===== src/rtl/mem_loader_pkg.sv =====
// Shared definitions for the boot-time BRAM loader: frame constants, header field helpers, FSM states.
// The CHECK state exists only when MEM_LOADER_CHECKSUM_EN is defined.
package mem_loader_pkg;

  localparam logic [7:0] LOADER_MAGIC = 8'hA5;
  localparam logic [7:0] LOADER_GO_ID = 8'hFF;

  localparam int HDR_MAGIC_LSB = 24;
  localparam int HDR_ID_LSB    = 16;
  localparam int HDR_CNT_LSB   = 0;
  localparam int HDR_CNT_W     = 16;

  typedef enum logic [2:0] {
    ST_IDLE,
    ST_BASE,
    ST_DATA,
    ST_DONE,
    ST_ERROR
`ifdef MEM_LOADER_CHECKSUM_EN
    , ST_CHECK
`endif
  } loader_state_t;

  function automatic logic [7:0] hdr_magic(input logic [31:0] word);
    return word[HDR_MAGIC_LSB +: 8];
  endfunction

  function automatic logic [7:0] hdr_id(input logic [31:0] word);
    return word[HDR_ID_LSB +: 8];
  endfunction

  function automatic logic [HDR_CNT_W-1:0] hdr_count(input logic [31:0] word);
    return word[HDR_CNT_LSB +: HDR_CNT_W];
  endfunction

endpackage


===== src/rtl/mem_loader_xor_accum.sv =====
// Running XOR of payload words, cleared at every frame header; used for the optional frame checksum.
module loader_xor_accum #(
  parameter int DATA_WIDTH = 32
) (
  input  logic                  clk,
  input  logic                  rst,
  input  logic                  clr,
  input  logic                  en,
  input  logic [DATA_WIDTH-1:0] din,
  output logic [DATA_WIDTH-1:0] acc
);

  always_ff @(posedge clk) begin
    if (rst || clr) begin
      acc <= '0;
    end else if (en) begin
      acc <= acc ^ din;
    end
  end

endmodule


===== src/rtl/mem_loader.sv =====
// Boot loader: parses framed words from a valid/ready stream into per-region BRAM writes, then releases the CPU.
// Define MEM_LOADER_CHECKSUM_EN to require a trailing XOR checksum word on every frame.
module mem_loader
  import mem_loader_pkg::*;
#(
  parameter int DATA_WIDTH  = 32,
  parameter int ADDR_WIDTH  = 10,
  parameter int NUM_REGIONS = 2
) (
  input  logic                              clk,
  input  logic                              rst,
  input  logic [DATA_WIDTH-1:0]             s_data,
  input  logic                              s_valid,
  output logic                              s_ready,
  input  logic                              reload,
  output logic [NUM_REGIONS*ADDR_WIDTH-1:0] w_addr,
  output logic [DATA_WIDTH-1:0]             w_dat,
  output logic [NUM_REGIONS-1:0]            w_enb,
  output logic                              cpu_stall,
  output logic                              init_done,
  output logic                              err
);

  localparam int RW = (NUM_REGIONS > 1) ? $clog2(NUM_REGIONS) : 1;

  loader_state_t         state;
  logic [RW-1:0]         region;
  logic [HDR_CNT_W-1:0]  remaining;
  logic [ADDR_WIDTH-1:0] addr_cnt;
  logic                  accept;
  logic [7:0]            f_magic;
  logic [7:0]            f_id;
  logic [HDR_CNT_W-1:0]  f_count;

  assign f_magic = hdr_magic(s_data[31:0]);
  assign f_id    = hdr_id(s_data[31:0]);
  assign f_count = hdr_count(s_data[31:0]);
  assign accept  = s_valid && s_ready;

`ifdef MEM_LOADER_CHECKSUM_EN
  logic [DATA_WIDTH-1:0] xor_sum;

  loader_xor_accum #(.DATA_WIDTH(DATA_WIDTH)) u_xor (
    .clk (clk),
    .rst (rst),
    .clr (accept && (state == ST_IDLE)),
    .en  (accept && (state == ST_DATA)),
    .din (s_data),
    .acc (xor_sum)
  );

  localparam loader_state_t AFTER_PAYLOAD = ST_CHECK;
`else
  localparam loader_state_t AFTER_PAYLOAD = ST_IDLE;
`endif

  // Gated by rst so the source sees no acceptance during the reset cycle.
  always_comb begin
    s_ready = 1'b0;
    unique case (state)
      ST_IDLE, ST_BASE, ST_DATA: s_ready = !rst;
`ifdef MEM_LOADER_CHECKSUM_EN
      ST_CHECK:                  s_ready = !rst;
`endif
      default:                   s_ready = 1'b0;
    endcase
  end

  always_ff @(posedge clk) begin
    if (rst) begin
      state     <= ST_IDLE;
      region    <= '0;
      remaining <= '0;
      addr_cnt  <= '0;
      w_addr    <= '0;
      w_dat     <= '0;
      w_enb     <= '0;
      cpu_stall <= 1'b1;
      init_done <= 1'b0;
      err       <= 1'b0;
    end else begin
      w_enb <= '0;
      unique case (state)
        ST_IDLE: if (accept) begin
          if (f_magic != LOADER_MAGIC) begin
            state <= ST_ERROR;
            err   <= 1'b1;
          end else if (f_id == LOADER_GO_ID) begin
            state     <= ST_DONE;
            cpu_stall <= 1'b0;
            init_done <= 1'b1;
          end else if (int'(f_id) >= NUM_REGIONS) begin
            state <= ST_ERROR;
            err   <= 1'b1;
          end else begin
            region    <= f_id[RW-1:0];
            remaining <= f_count;
            state     <= ST_BASE;
          end
        end
        ST_BASE: if (accept) begin
          addr_cnt <= s_data[ADDR_WIDTH-1:0] & ~ADDR_WIDTH'(3);
          state    <= (remaining == '0) ? AFTER_PAYLOAD : ST_DATA;
        end
        // Address wraps naturally at the counter width.
        ST_DATA: if (accept) begin
          w_enb     <= NUM_REGIONS'(1) << region;
          w_dat     <= s_data;
          w_addr[int'(region)*ADDR_WIDTH +: ADDR_WIDTH] <= addr_cnt;
          addr_cnt  <= addr_cnt + ADDR_WIDTH'(4);
          remaining <= remaining - HDR_CNT_W'(1);
          if (remaining == HDR_CNT_W'(1)) begin
            state <= AFTER_PAYLOAD;
          end
        end
`ifdef MEM_LOADER_CHECKSUM_EN
        ST_CHECK: if (accept) begin
          if (s_data != xor_sum) begin
            state <= ST_ERROR;
            err   <= 1'b1;
          end else begin
            state <= ST_IDLE;
          end
        end
`endif
        ST_DONE: if (reload) begin
          state     <= ST_IDLE;
          cpu_stall <= 1'b1;
          init_done <= 1'b0;
        end
        default: ;
      endcase
    end
  end

endmodule


===== config.mk =====
export PLATFORM = ihp-sg13g2
export DESIGN_NAME = mem_loader
export DESIGN_NICKNAME = d
export VERILOG_FILES = /design/src/rtl/mem_loader_pkg.sv /design/src/rtl/mem_loader_xor_accum.sv /design/src/rtl/mem_loader.sv
export SDC_FILE = /design/constraint.sdc
export NUM_CORES = 1
export LEC_CHECK = 0
export ABC_CLOCK_PERIOD_IN_PS = 1700
export BUFFER_PORTS_ARGS = -buffer_cell sg13g2_buf_1
export CAP_MARGIN = 40
export CORE_ASPECT_RATIO = 2
export CORE_MARGIN = 20
export CORE_UTILIZATION = 50
export DETAILED_ROUTE_END_ITERATION = 16
export MAX_ROUTING_LAYER = Metal4
export PLACE_DENSITY_LB_ADDON = 0.25
export SYNTH_ARGS = -nofsm -noshare
export SYNTH_HDL_FRONTEND = slang
export SYNTH_HIERARCHICAL = 1
export SYNTH_SLANG_ARGS = --single-unit

===== constraint.sdc =====
create_clock -name clk -period 1.7 [get_ports clk]
set_input_delay 0.425 -clock clk [delete_from_list [all_inputs] [get_ports clk]]
set_output_delay 0.425 -clock clk [all_outputs]
set_load 0.005 [all_outputs]

Word-level counts from Yosys, hierarchy flattened
Index checks and enable logic that the tools add are counted.
W data, S select, Z words.

cells by class
  order comparisons = 1
  equality and inequality tests = 16
  multiply operators = 1
  reductions and logical operators = 18
  shift operators = 3
  muxes and demuxes = 34
  $add $sub $neg = 3
  bitwise operators = 5

operators with widths
  kind                        count
  $mux W16                    5
  $neg A5 Y33                 1
  $shift A10 B33 Y20 const A  1
  $shiftx A10 B33 Y20         1
  $pmux W16 S2                1
  $mux W3                     8
  $bwmux W20                  1
  $mux W10                    2
  $ne A2 B2 Y1 const B        10
  $pmux W10 S2                1
  $eq A16 B1 Y1 const B       1
  $logic_not A16 Y1           1
  $sub A16 B1 Y16 const B     1
  $mux W1                     12
  $pmux W3 S4                 1
  $reduce_and A6 Y1           2
  $add A10 B3 Y10 const B     1
  $reduce_and A5 Y1           2
  $eq A8 B8 Y1 const B        1
  $ge A8 B2 Y1 const B        1
  $ne A8 B8 Y1 const B        1
  $reduce_bool A2 Y1          4
  $eq A3 B2 Y1 const B        2
  $reduce_or A3 Y1            2
  13 further kinds            18

storage, ports and cells
  input port bits = 36
  logic and storage cells = 91
  output and inout port bits = 58
  flip-flop bits (word level) = 87

Depth between registers and ports, before layout
Gate-level depths: netlist of the first run.

  word-level depth = 6
  gate-level depth with buffers = 8

Least setup slack after synthesis of the first run
Ideal clock, no wire load.

  kind = input -> register
  start = input s_data[23]
  end = register remaining[6]
  required time = 1,574 ps
  path buffers = 2
  stages = 7
  path slack = 285 ps
  data arrival time = 1,289 ps
  setup time = 126 ps
  path through = or4_1 > nor4_2 > a21o_1 > buf_2 > buf_4 > nand3_1 > a21oi_1

on the way
  longest elaborated chain between the ends = 3
  elaborated cells between the ends (all ways) = 5
  classes of those cells = order compare (1); eq/ne (3); reduce/logical (1)

ends and longest elaborated chain
  element                                              line                                text
  from (decl)                                          mem_loader.sv:12                    input logic [DATA_WIDTH-1:0] s_data,
  $ge A8 B2 Y1 / $eq A8 B8 Y1 (equally long branches)  mem_loader.sv:92, mem_loader.sv:88
  $ne A2 B2 Y1 (no source line)                        -
  $reduce_and A6 Y1 (no source line) (*)               -
  to (signal assigned)                                 mem_loader.sv:97                    remaining <= f_count;
  to (signal assigned)                                 mem_loader.sv:111                   remaining <= remaining - HDR_CNT_W'(1);
  to (decl)                                            mem_loader.sv:28                    logic [HDR_CNT_W-1:0] remaining;

Every way passes the cells marked *; elsewhere a longest branch is shown, timed or not.
A chain may end at the register's enable or synchronous reset.

Final worst setup path of the first run
  start = register state[1]
  end = register w_dat[4]

on the way
  longest elaborated chain between the ends = 5
  elaborated cells between the ends (all ways) = 7
  classes of those cells = eq/ne (2); mux (1); reduce/logical (4)

ends and longest elaborated chain
  element                                 line                                text
  from (decl)                             mem_loader.sv:26                    loader_state_t state;
  from (signal assigned)                  mem_loader.sv:103                   state <= (remaining == '0) ? AFTER_PAYLOAD : ST_DATA;
  $eq A3 B2 Y1 (tied with other cells)    mem_loader.sv:60, mem_loader.sv:83
  $reduce_or A3 Y1                        mem_loader.sv:60                    unique case (state)
  $mux W1                                 mem_loader.sv:60
  $logic_and A1 B1 Y1                     mem_loader.sv:38                    assign accept = s_valid && s_ready;
  $reduce_and A2 Y1 (no source line) (*)  -
  to (signal assigned)                    mem_loader.sv:108                   w_dat <= s_data;
  to (decl)                               mem_loader.sv:17                    output logic [DATA_WIDTH-1:0] w_dat,

Marks and branches as above.

==> results of run 1 <==
-- area by class of cell --
type	instances	area, sq um
clock buffers	17	749.3
tie cells	84	609.6
flip-flops and latches	82	4017
repair buffers	151	1121
inverters	16	87.09
fillers	811	5372
clock inverters	14	76.20
multi-input cells	360	3324
-- power groups by stage --
stage          logic [mW]  clock network, mW  registers, mW
3_5_place_dp        0.353                  0           2.71
5_1_grt             0.400               2.19           2.69
4_1_cts             0.355               2.12           2.69
3_3_place_gp        0.347                  0           2.71
6_report            0.361               2.09           2.69
2_1_floorplan       0.246                  0           2.70
-- cell usage after synthesis (all sizes together) --
cell    count  share of area [%]
or3         1               0.16
a221oi      3               0.55
nor4        8                1.5
a21oi      79                9.1
nor2b       5               0.58
tiehi       1              0.092
a21o        4               0.64
nand3      35                4.0
and4        4               0.74
nand3b      6               0.97
or2         4               0.46
o21ai      48                5.5
nand4       7               0.97
tielo       1              0.092
nand2b      9                1.0
inv        16                1.1
a22oi       4               0.55
dfrbpq     82                 51
and2        7               0.81
and3        2               0.32
nand2      92                8.5
or4         2               0.37
xnor2       1               0.18
mux2        8                1.9
nor2       12                1.2
buf        48                5.5
nor3       19                2.2
-- routing by layer --
metal   up-vias  wire [um]
Metal5        -          0
Metal4        0       1212
Metal3      173       6622
Metal2     1866      10100
Metal1     2153          -
-- per-stage QoR --
stage / hold slack [ns] / area [sq um] / util [%] / instances / power (mW)
floorplan: 0.2700 / 8473 / - / 590 / 2.948
global placement: 0.2735 / 9159 / 59.64 / 693 / 3.058
detailed placement: 0.2815 / 9159 / 59.64 / 693 / 3.065
CTS: 0.2894 / 9985 / 65.02 / 724 / 5.159
global route: 0.2942 / 9985 / 65.02 / 724 / 5.280
finish: 0.2879 / 9985 / 65.02 / 724 / 5.137
-- worst max-delay path, cell delays in order, from the launching register on --
cell      delay (ns)
dfrbpq_1        0.26
buf_1           0.15
nand2b_1        0.21
nor3_1          0.18
buf_2           0.16
buf_2           0.14
buf_1           0.14
nand2_1         0.07
a21oi_1         0.07
-- kinds of logic (layout without fill, tap and decap cells) --
family / Yosys count / in the layout
and+or+nand+nor: 213 / 213
AOI/OAI and AO/OA: 138 / 138
DFF: 82 / 82
buffers and inverters: 64 / 198
muxes: 8 / 8
other: 2 / 84
xor gates and xnor gates: 1 / 1
-- state kept, by name, summed over array words and instances, names as in the netlist --
| register | flops |
|---|---|
| addr_cnt | 8 |
| w_enb | 2 |
| w_dat | 32 |
| w_addr | 17 |
| init_done | 1 |
| cpu_stall | 1 |
| err | 1 |
| state | 3 |
| remaining | 16 |
| region | 1 |
-- worst min path at each step --
stage                                      start                     end
after global placement    w_addr[1]$_SDFFE_PP0P_  w_addr[1]$_SDFFE_PP0P_
final                     w_addr[1]$_SDFFE_PP0P_  w_addr[1]$_SDFFE_PP0P_
after detailed placement  w_addr[1]$_SDFFE_PP0P_  w_addr[1]$_SDFFE_PP0P_
after global routing                  s_data[28]  w_dat[28]$_SDFFE_PP0P_
after floorplan           w_addr[1]$_SDFFE_PP0P_  w_addr[1]$_SDFFE_PP0P_
after CTS                             s_data[25]  w_dat[25]$_SDFFE_PP0P_
==> impl_metrics.tcl, run 1 <==
set metrics [dict create \
    status "finished, violations left" \
    violations "fanout limit" \
    clock_path_buffers 2 \
    die_area_sq_um 28010 \
    antenna_cells 0 \
    fin_crit_sh_pct 88.96 \
    final_cell_mix "buf_1, nand2_1, dfrbpq_1, tiehi, a21oi_1" \
    grt_pass1_vias 4104 \
    cts_tree "built" \
    final_antenna_net_count 0 \
    switching_power_mw 0.9144 \
    max_freq_mhz 661.2 \
    critPathLaunch "state[1]$_SDFFE_PP0P_" \
    p_leak_nw 382.7 \
    syn_inst 508 \
    hold_violations 0 \
    antenna_found_initial 0 \
    tapCellCount 0 \
    cp-start-kind "flop" \
    syn2layout_area_growth_pct 26.74 \
    synth_simple_gate_area_share_pct 23.77 \
    routed_via_density 5.790 \
    clk_latency_ns 0.30 \
    power_frac_seq_pct 52.4 \
    finalSetupTns_ns 0 \
    drive_above_1_share_pct 4.144 \
    ios 94 \
    ir_drop_v 0.004183 \
    grtUsagemetal3_pct 11.12 \
    drc 0 \
    grt_use_metal2_pct 25.81 \
    numCtsBuffers 17 \
    coreArea_sq_um 15360 \
    drv_fanout 1 \
    yosysWarnings 3 \
    path_class "reg2reg" \
    synth-compound-area-share_pct 16.37 \
    io_buffers 91 \
    start_util_pct 51.30 \
    fp.dieH_um 217.5 \
    grt_pass1_wl_mm 27.67 \
    place_congestion 0.6190 \
    postSynthAreaPerCell_sq_um 15.51 \
    root_buffer "buf_8" \
    grtUsageTotal_pct 12.41 \
    ys_ff_latch 82 \
    arrival_ns 1.68 \
    rr_worst_depth 8 \
    reg2reg_slack_ns 0.19 \
    grt_busiest_layer "Metal2" \
    setup_viol 0 \
    worstMarginPinSlew_ns 0.4310 \
    fin_ws_ns 0.1876 \
    powerDensity_nw_per_um2 514.4 \
    htreeDepth 4 \
    crit_fanout 8 \
    die_w_um 128.8 \
    cts_resized 0 \
    worstPathRequired_ns 1.87 \
    rsz0062_at_grt "no" \
    regToRegStartpoint "state[1]$_SDFFE_PP0P_" \
    r2r-end "w_dat[4]$_SDFFE_PP0P_" \
    postCtsSetupRepairBufs 0 \
    fp-row-count 46 \
    max_slew_margin_pct 82.81 \
    min_path_type "reg2reg" \
    post-route-min-period_ns 1.512 \
    netlist_area_sq_um 7878 \
    wl_per_cell_um 24.77 \
    pwr-share-comb_pct 7.0 \
    slew_viol_final 0 \
    hpwl_mm 14.54 \
    grt_max_degree 17 \
    grtUsagemetal4_pct 0.6141 \
    p_int_mw 4.222 \
    overflow 0 \
    worstSetupEndpointType "flop" \
    yosysSeqAreaShare_pct 50.99 \
    routed_wirelength_mm 17.93 \
    clockPowerShare_pct 40.6 \
    p_sw_share_pct 17.80 \
    synth_xor_area_share_pct 0.1843 \
    setup.worst_path.end "w_dat[4]$_SDFFE_PP0P_" \
    dr.pass1.iters 4 \
    final_common_cell "buf_1" \
    place_ws_ns 0.08287 \
    synth_cell_types 34 \
    synth_comb_area_leader "simple AND/OR/NAND/NOR gates" \
    maxCapViolCount 0 \
    vias 4192 \
    clkTransAtPathRegs_ns 0.03 \
    num-nets-final 748 \
    finalClockSkew_ns 0.003917 \
    clkSinkCount 82 \
    cts_hold_buf 0 \
    drt_iter0_drc 326 \
    synthMuxAreaShare_pct 1.866 \
    whs_path_depth 2 \
]
No activity file was read; power rests on OpenSTA's default activity.
==> run 2: changes to the inputs <==
--- a/config.mk
+++ b/config.mk
@@ -5,12 +5,12 @@
 export SDC_FILE = /design/constraint.sdc
 export NUM_CORES = 1
 export LEC_CHECK = 0
-export ABC_CLOCK_PERIOD_IN_PS = 1700
+export ABC_CLOCK_PERIOD_IN_PS = 1550
 export BUFFER_PORTS_ARGS = -buffer_cell sg13g2_buf_1
 export CAP_MARGIN = 40
 export CORE_ASPECT_RATIO = 2
-export CORE_MARGIN = 20
-export CORE_UTILIZATION = 50
+export CORE_MARGIN = 24
+export CORE_UTILIZATION = 55
 export DETAILED_ROUTE_END_ITERATION = 16
 export MAX_ROUTING_LAYER = Metal4
 export PLACE_DENSITY_LB_ADDON = 0.25
==> constraint.sdc (replaced) <==
create_clock -name clk -period 1.55 [get_ports clk]
set_input_delay 0.3875 -clock clk [delete_from_list [all_inputs] [get_ports clk]]
set_output_delay 0.3875 -clock clk [all_outputs]
set_load 0.005 [all_outputs]
==> run 2 against run 1 <==
Effect of this change:
- the run still ends with fanout limit unresolved
- clock-buffer cell count unchanged
- critical path type is now reg2out
- routed wire length about the same
- via count up 2.7%
==> impl_metrics.tcl, run 2 (same netlist as run 1, synthesis figures left out) <==
set metrics [dict create \
    critPathLaunch "state[1]$_SDFFE_PP0P_" \
    cp_slowest_stage_delay_ns 0.22 \
    dr.pass1.iters 5 \
    ios 94 \
    htreeDepth 4 \
    nFillCells 674 \
    fin_crit_sh_pct 93.43 \
    tapCellCount 0 \
    reg_top3 "w_dat x32, w_addr x17, remaining x16" \
    die_area_sq_um 28810 \
    max_freq_mhz 690.5 \
    reg2reg_slack_ns 0.12 \
    regToRegStartpoint "remaining[0]$_SDFFE_PP0P_" \
    max_slew_margin_pct 87.84 \
    path_class "reg2out" \
    io_buffers 91 \
    r2r-end "remaining[6]$_SDFFE_PP0P_" \
    crit_cells 4 \
    ir_drop_v 0.006426 \
    timing.critical_path.buf_inv 2 \
    drc 0 \
    syn2layout_area_growth_pct 27.48 \
    cp-start-kind "flop" \
    routed_wirelength_mm 17.94 \
    slowest_stage "dfrbpq_1" \
    routed_via_density 5.930 \
    arrival_ns 1.06 \
    place_area_sq_um 9194 \
    clkSinkCount 82 \
    die_w_um 132.6 \
    antenna_found_initial 0 \
    overflow 0 \
    hold_violations 0 \
    status "finished, violations left" \
    antenna_cells 0 \
    drt_iter0_drc 366 \
    numCtsBuffers 17 \
    final_core_util_pct 71.47 \
    drv_fanout 1 \
    worstPathCellList "buf_2 -> and2_1 -> nor3_1 -> buf_1" \
    final_cell_mix "buf_1, nand2_1, dfrbpq_1, tiehi, a21oi_1" \
    setup_viol 0 \
    place_congestion 0.6882 \
    final_antenna_net_count 0 \
    start_util_pct 56.07 \
    instances_no_fill 726 \
    crit_fanout 7 \
    powerDensity_nw_per_um2 560.5 \
    place_inst 695 \
    top_register "w_dat" \
    cp_top_family "simple AND/OR/NAND/NOR gates" \
    fp.dieH_um 217.3 \
    place_ws_ns -0.05391 \
    largest_reg_flops 32 \
    coreArea_sq_um 14050 \
    fin_ws_ns 0.1019 \
    num-nets-final 750 \
    drive_above_1_share_pct 5.096 \
    hold_ws_ns 0.2734 \
    finalClockSkew_ns 0.01001 \
    clk_latency_ns 0.30 \
    whs_path_depth 3 \
    clkTransAtPathRegs_ns 0.03 \
    grtUsageTotal_pct 11.95 \
    post-route-min-period_ns 1.448 \
    rr_worst_depth 5 \
    grt_max_degree 17 \
    maxCapViolCount 0 \
    clock_path_buffers 2 \
    min_path_type "in2reg" \
    hpwl_mm 14.62 \
    root_buffer "buf_8" \
    min-delay-start "s_data[27]" \
    slew_viol_final 0 \
    fp-row-count 44 \
    worstSetupEndpointType "output pin" \
    grt_pass1_wl_mm 28.02 \
    p_leak_nw 304.9 \
    hold_end "w_dat[27]$_SDFFE_PP0P_" \
    final_common_cell "buf_1" \
    stdcell_area_sq_um 10040 \
    vias 4305 \
    cts_tree "built" \
    worstMarginPinSlew_ns 0.3049 \
    wl_per_cell_um 24.71 \
    worstPathRequired_ns 1.16 \
    violations "fanout limit" \
    grt_pass1_vias 4131 \
    rsz0062_at_grt "no" \
]
==> run 2: cell types whose count changed in the layout (fill, tap and decap cells not counted) <==
cell,previous run,this run
buf_2,6,9
buf_1,143,141
buf_8,1,2
nor2b_1,5,4
nor2b_2,0,1
nor3_1,19,18
nor3_2,0,1
nor4_1,5,4
nor4_2,3,4
==> run 2: worst reg2reg max path: cells and delay by family (launching register included) <==
family,cells,stage delay [ns]
AOI/OAI and AO/OA,2,0.27
DFF,1,0.25
and+or+nand+nor,3,0.76
==> run 2: worst max-delay path by stage <==
stage                                 to  slack, ns
2_1_floorplan  remaining[6]$_SDFFE_PP0P_       0.17
3_3_place_gp      w_dat[27]$_SDFFE_PP0P_      -0.01
3_5_place_dp      w_dat[19]$_SDFFE_PP0P_      -0.05
4_1_cts                          s_ready       0.06
5_1_grt                          s_ready      0.003
6_report                         s_ready       0.10
==> run 2: final cells by class <==
class	instances	area (sq um)	area share [%]
tie	84	609.6	6.070
multi-input combinational	360	3346	33.32
sequential	82	4017	40.00
timing repair buffer	153	1158	11.53
clock buffer	17	749.3	7.462
inverter	16	87.09	0.8672
clock inverter	14	76.20	0.7588
==> run 2: what timing repair did <==
item	in CTS	in global routing
hold buffers	0	0
endpoints found under the hold margin	0	0
setup endpoints to repair	0	3
setup buffers	0	0
gates resized for setup	0	4
==> run 2: routing by layer <==
metal	routed length (um)	vias to the layer above	GRT usage [%]
Metal2	9828	1938	24.17
Metal5	0	-	-
Metal4	1404	0	0.7244
Metal3	6705	200	11.17
Metal1	-	2167	-
==> run 2: metrics by stage <==
step                setup TNS [ns]  total power, mW
floorplan                        0            3.234
global placement          -0.05760            3.354
detailed placement         -0.6877            3.367
CTS                              0            5.643
global route                     0            5.789
finish                           0            5.629
==> run 2: power breakdown <==
part           switching, mW  total, mW  internal, mW
sequential            0.0269       2.95          2.92
combinational          0.264      0.407         0.144
clock                  0.701       2.27          1.57
total                  0.992       5.63          4.64
==> run 3: changes to the inputs <==
--- a/config.mk
+++ b/config.mk
@@ -5,12 +5,14 @@
 export SDC_FILE = /design/constraint.sdc
 export NUM_CORES = 1
 export LEC_CHECK = 0
-export ABC_CLOCK_PERIOD_IN_PS = 1550
+export ABC_CLOCK_PERIOD_IN_PS = 1200
 export BUFFER_PORTS_ARGS = -buffer_cell sg13g2_buf_1
 export CAP_MARGIN = 40
+export CELL_PAD_IN_SITES_DETAIL_PLACEMENT = 1
+export CELL_PAD_IN_SITES_GLOBAL_PLACEMENT = 1
 export CORE_ASPECT_RATIO = 2
 export CORE_MARGIN = 24
-export CORE_UTILIZATION = 55
+export CORE_UTILIZATION = 39
 export DETAILED_ROUTE_END_ITERATION = 16
 export MAX_ROUTING_LAYER = Metal4
 export PLACE_DENSITY_LB_ADDON = 0.25
==> constraint.sdc (replaced) <==
create_clock -name clk -period 1.2 [get_ports clk]
set_input_delay 0.3 -clock clk [delete_from_list [all_inputs] [get_ports clk]]
set_output_delay 0.3 -clock clk [all_outputs]
set_load 0.005 [all_outputs]
==> run 3 against run 2 <==
Effect of this change:
- first-iteration DRC count fell by 19%
- routed wire length grew 26%
- highest routed layer unchanged
- critical path depth grew 2
- setup slack worse by 0.14 ns
- design area is 10% higher
- register-to-register slack worse by 0.16 ns
- the run ends with fanout limit, setup timing unresolved
- clock skew decreased by 0.0046 ns
- worst hold slack worse by 0.081 ns
- sequential power increased by 29%
- non-clock buffer count is 85 higher
==> impl_metrics.tcl, run 3 (same netlist as run 1, synthesis figures left out) <==
set metrics [dict create \
    min_path_type "in2reg" \
    ir_drop_v 0.007724 \
    cp-start-kind "flop" \
    timing.critical_path.buf_inv 1 \
    drive_above_1_share_pct 11.96 \
    powerDensity_nw_per_um2 677.7 \
    drv_fanout 1 \
    coreArea_sq_um 19720 \
    reg_top3 "w_dat x32, w_addr x17, remaining x16" \
    cts_tree "built" \
    wl_per_cell_um 27.88 \
    place_ws_ns -0.3022 \
    grt_pass1_vias 4677 \
    fp.dieH_um 249 \
    grtUsageTotal_pct 11.67 \
    vias 4705 \
    power_mw 7.484 \
    grt_max_degree 17 \
    slew_viol_final 0 \
    drc 0 \
    antenna_cells 0 \
    syn2layout_area_growth_pct 40.19 \
    finalSetupTns_ns -0.05497 \
    place_inst 761 \
    clkTransAtPathRegs_ns 0.03 \
    max_slew_margin_pct 90.16 \
    io_buffers 91 \
    final_antenna_net_count 0 \
    fp-row-count 52 \
    routed_wirelength_mm 22.61 \
    fin_ws_ns -0.04147 \
    place_area_sq_um 9914 \
    clkSinkCount 82 \
    maxCapViolCount 0 \
    top_register "w_dat" \
    antenna_found_initial 0 \
    slowest_stage "nor4_2" \
    hpwl_mm 18.30 \
    num-nets-final 835 \
    cp_top_family "simple AND/OR/NAND/NOR gates" \
    htreeDepth 4 \
    clk_latency_ns 0.30 \
    instances_no_fill 811 \
    die_w_um 148.5 \
    cp_slowest_stage_delay_ns 0.26 \
    worstMarginPinSlew_ns 0.2468 \
    crit_fanout 3 \
    nFillCells 1421 \
    start_util_pct 39.95 \
    max_freq_mhz 805.5 \
    clock_path_buffers 2 \
    dr.pass1.iters 4 \
    root_buffer "buf_8" \
    final_core_util_pct 56.01 \
    final_common_cell "buf_1" \
    tapCellCount 0 \
    hold_violations 0 \
    numCtsBuffers 17 \
    path_class "reg2reg" \
    largest_reg_flops 32 \
    final_cell_mix "buf_1, nand2_1, tiehi" \
    status "finished, violations left" \
    finalClockSkew_ns 0.005446 \
    setup_viol 3 \
    die_area_sq_um 36980 \
    drt_iter0_drc 298 \
    worstPathRequired_ns 1.37 \
    arrival_ns 1.41 \
    stdcell_area_sq_um 11040 \
    ios 94 \
    post-route-min-period_ns 1.241 \
    overflow 0 \
    grt_pass1_wl_mm 34.25 \
    worstPathCellList "nor4_2 -> buf_2 -> nand4_1 -> o21ai_1 -> nand3_1 -> a21oi_1" \
    routed_via_density 5.801 \
    violations "fanout limit, setup timing" \
    rsz0062_at_grt "yes" \
    hold_ws_ns 0.1929 \
    fin_crit_sh_pct 103.5 \
    place_congestion 0.6757 \
    worstSetupEndpointType "flop" \
    p_leak_nw 512.2 \
]
==> run 3: changes by cell type in the layout (fill, tap and decap cells not counted), sizes merged <==
cell | previous run | this run
buf | 170 | 255
==> run 3: final cells by class <==
| class | count | area (sq um) | share of cell area, % |
|---|---|---|---|
| flip-flops and latches | 82 | 4023 | 36.42 |
| repair buffers | 238 | 2087 | 18.89 |
| clock buffers | 17 | 749.3 | 6.785 |
| multi-input cells | 360 | 3413 | 30.90 |
| clock inverters | 14 | 76.20 | 0.6900 |
| inverters | 16 | 87.09 | 0.7886 |
| tie cells | 84 | 609.6 | 5.520 |
==> run 3: power breakdown <==
part / switching, mW / internal (mW)
Clock: 0.941 / 2.03
Combinational: 0.415 / 0.295
Sequential: 0.0280 / 3.78
==> run 3: path summary, 6_finish.rpt <==
check / start / end / slack (ns) / cells after the start
max reg2reg: remaining[7]$_SDFFE_PP0P_ / remaining[12]$_SDFFE_PP0P_ / -0.04 / 6
min: s_data[7] / w_dat[7]$_SDFFE_PP0P_ / 0.19 / 3
max: remaining[7]$_SDFFE_PP0P_ / remaining[12]$_SDFFE_PP0P_ / -0.04 / 6
min reg2reg: w_addr[1]$_SDFFE_PP0P_ / w_addr[1]$_SDFFE_PP0P_ / 0.29 / 2
==> run 3: worst reg2reg max path, stage delays in order, from the launching register on <==
cell and delay, ns:
dfrbpq_1 0.20, nor4_2 0.26, buf_2 0.15, nand4_1 0.17
o21ai_1 0.15, nand3_1 0.10, a21oi_1 0.09
==> run 3: repair_timing <==
action / in CTS / in global routing
gates cloned: 0 / 0
pin swaps: 12 / 15
setup endpoints to repair: 20 / 63
setup buffers: 4 / 15
hold buffers: 0 / 0
gates resized for setup: 14 / 20
==> run 3: metal layers <==
metal	wire length, um	share of wire, %	vias up	GRT usage, %
Metal5	0	0	-	-
Metal1	-	-	2336	-
Metal3	7981	35	158	10.32
Metal4	1136	5.0	0	0.1976
Metal2	13490	60	2211	24.86
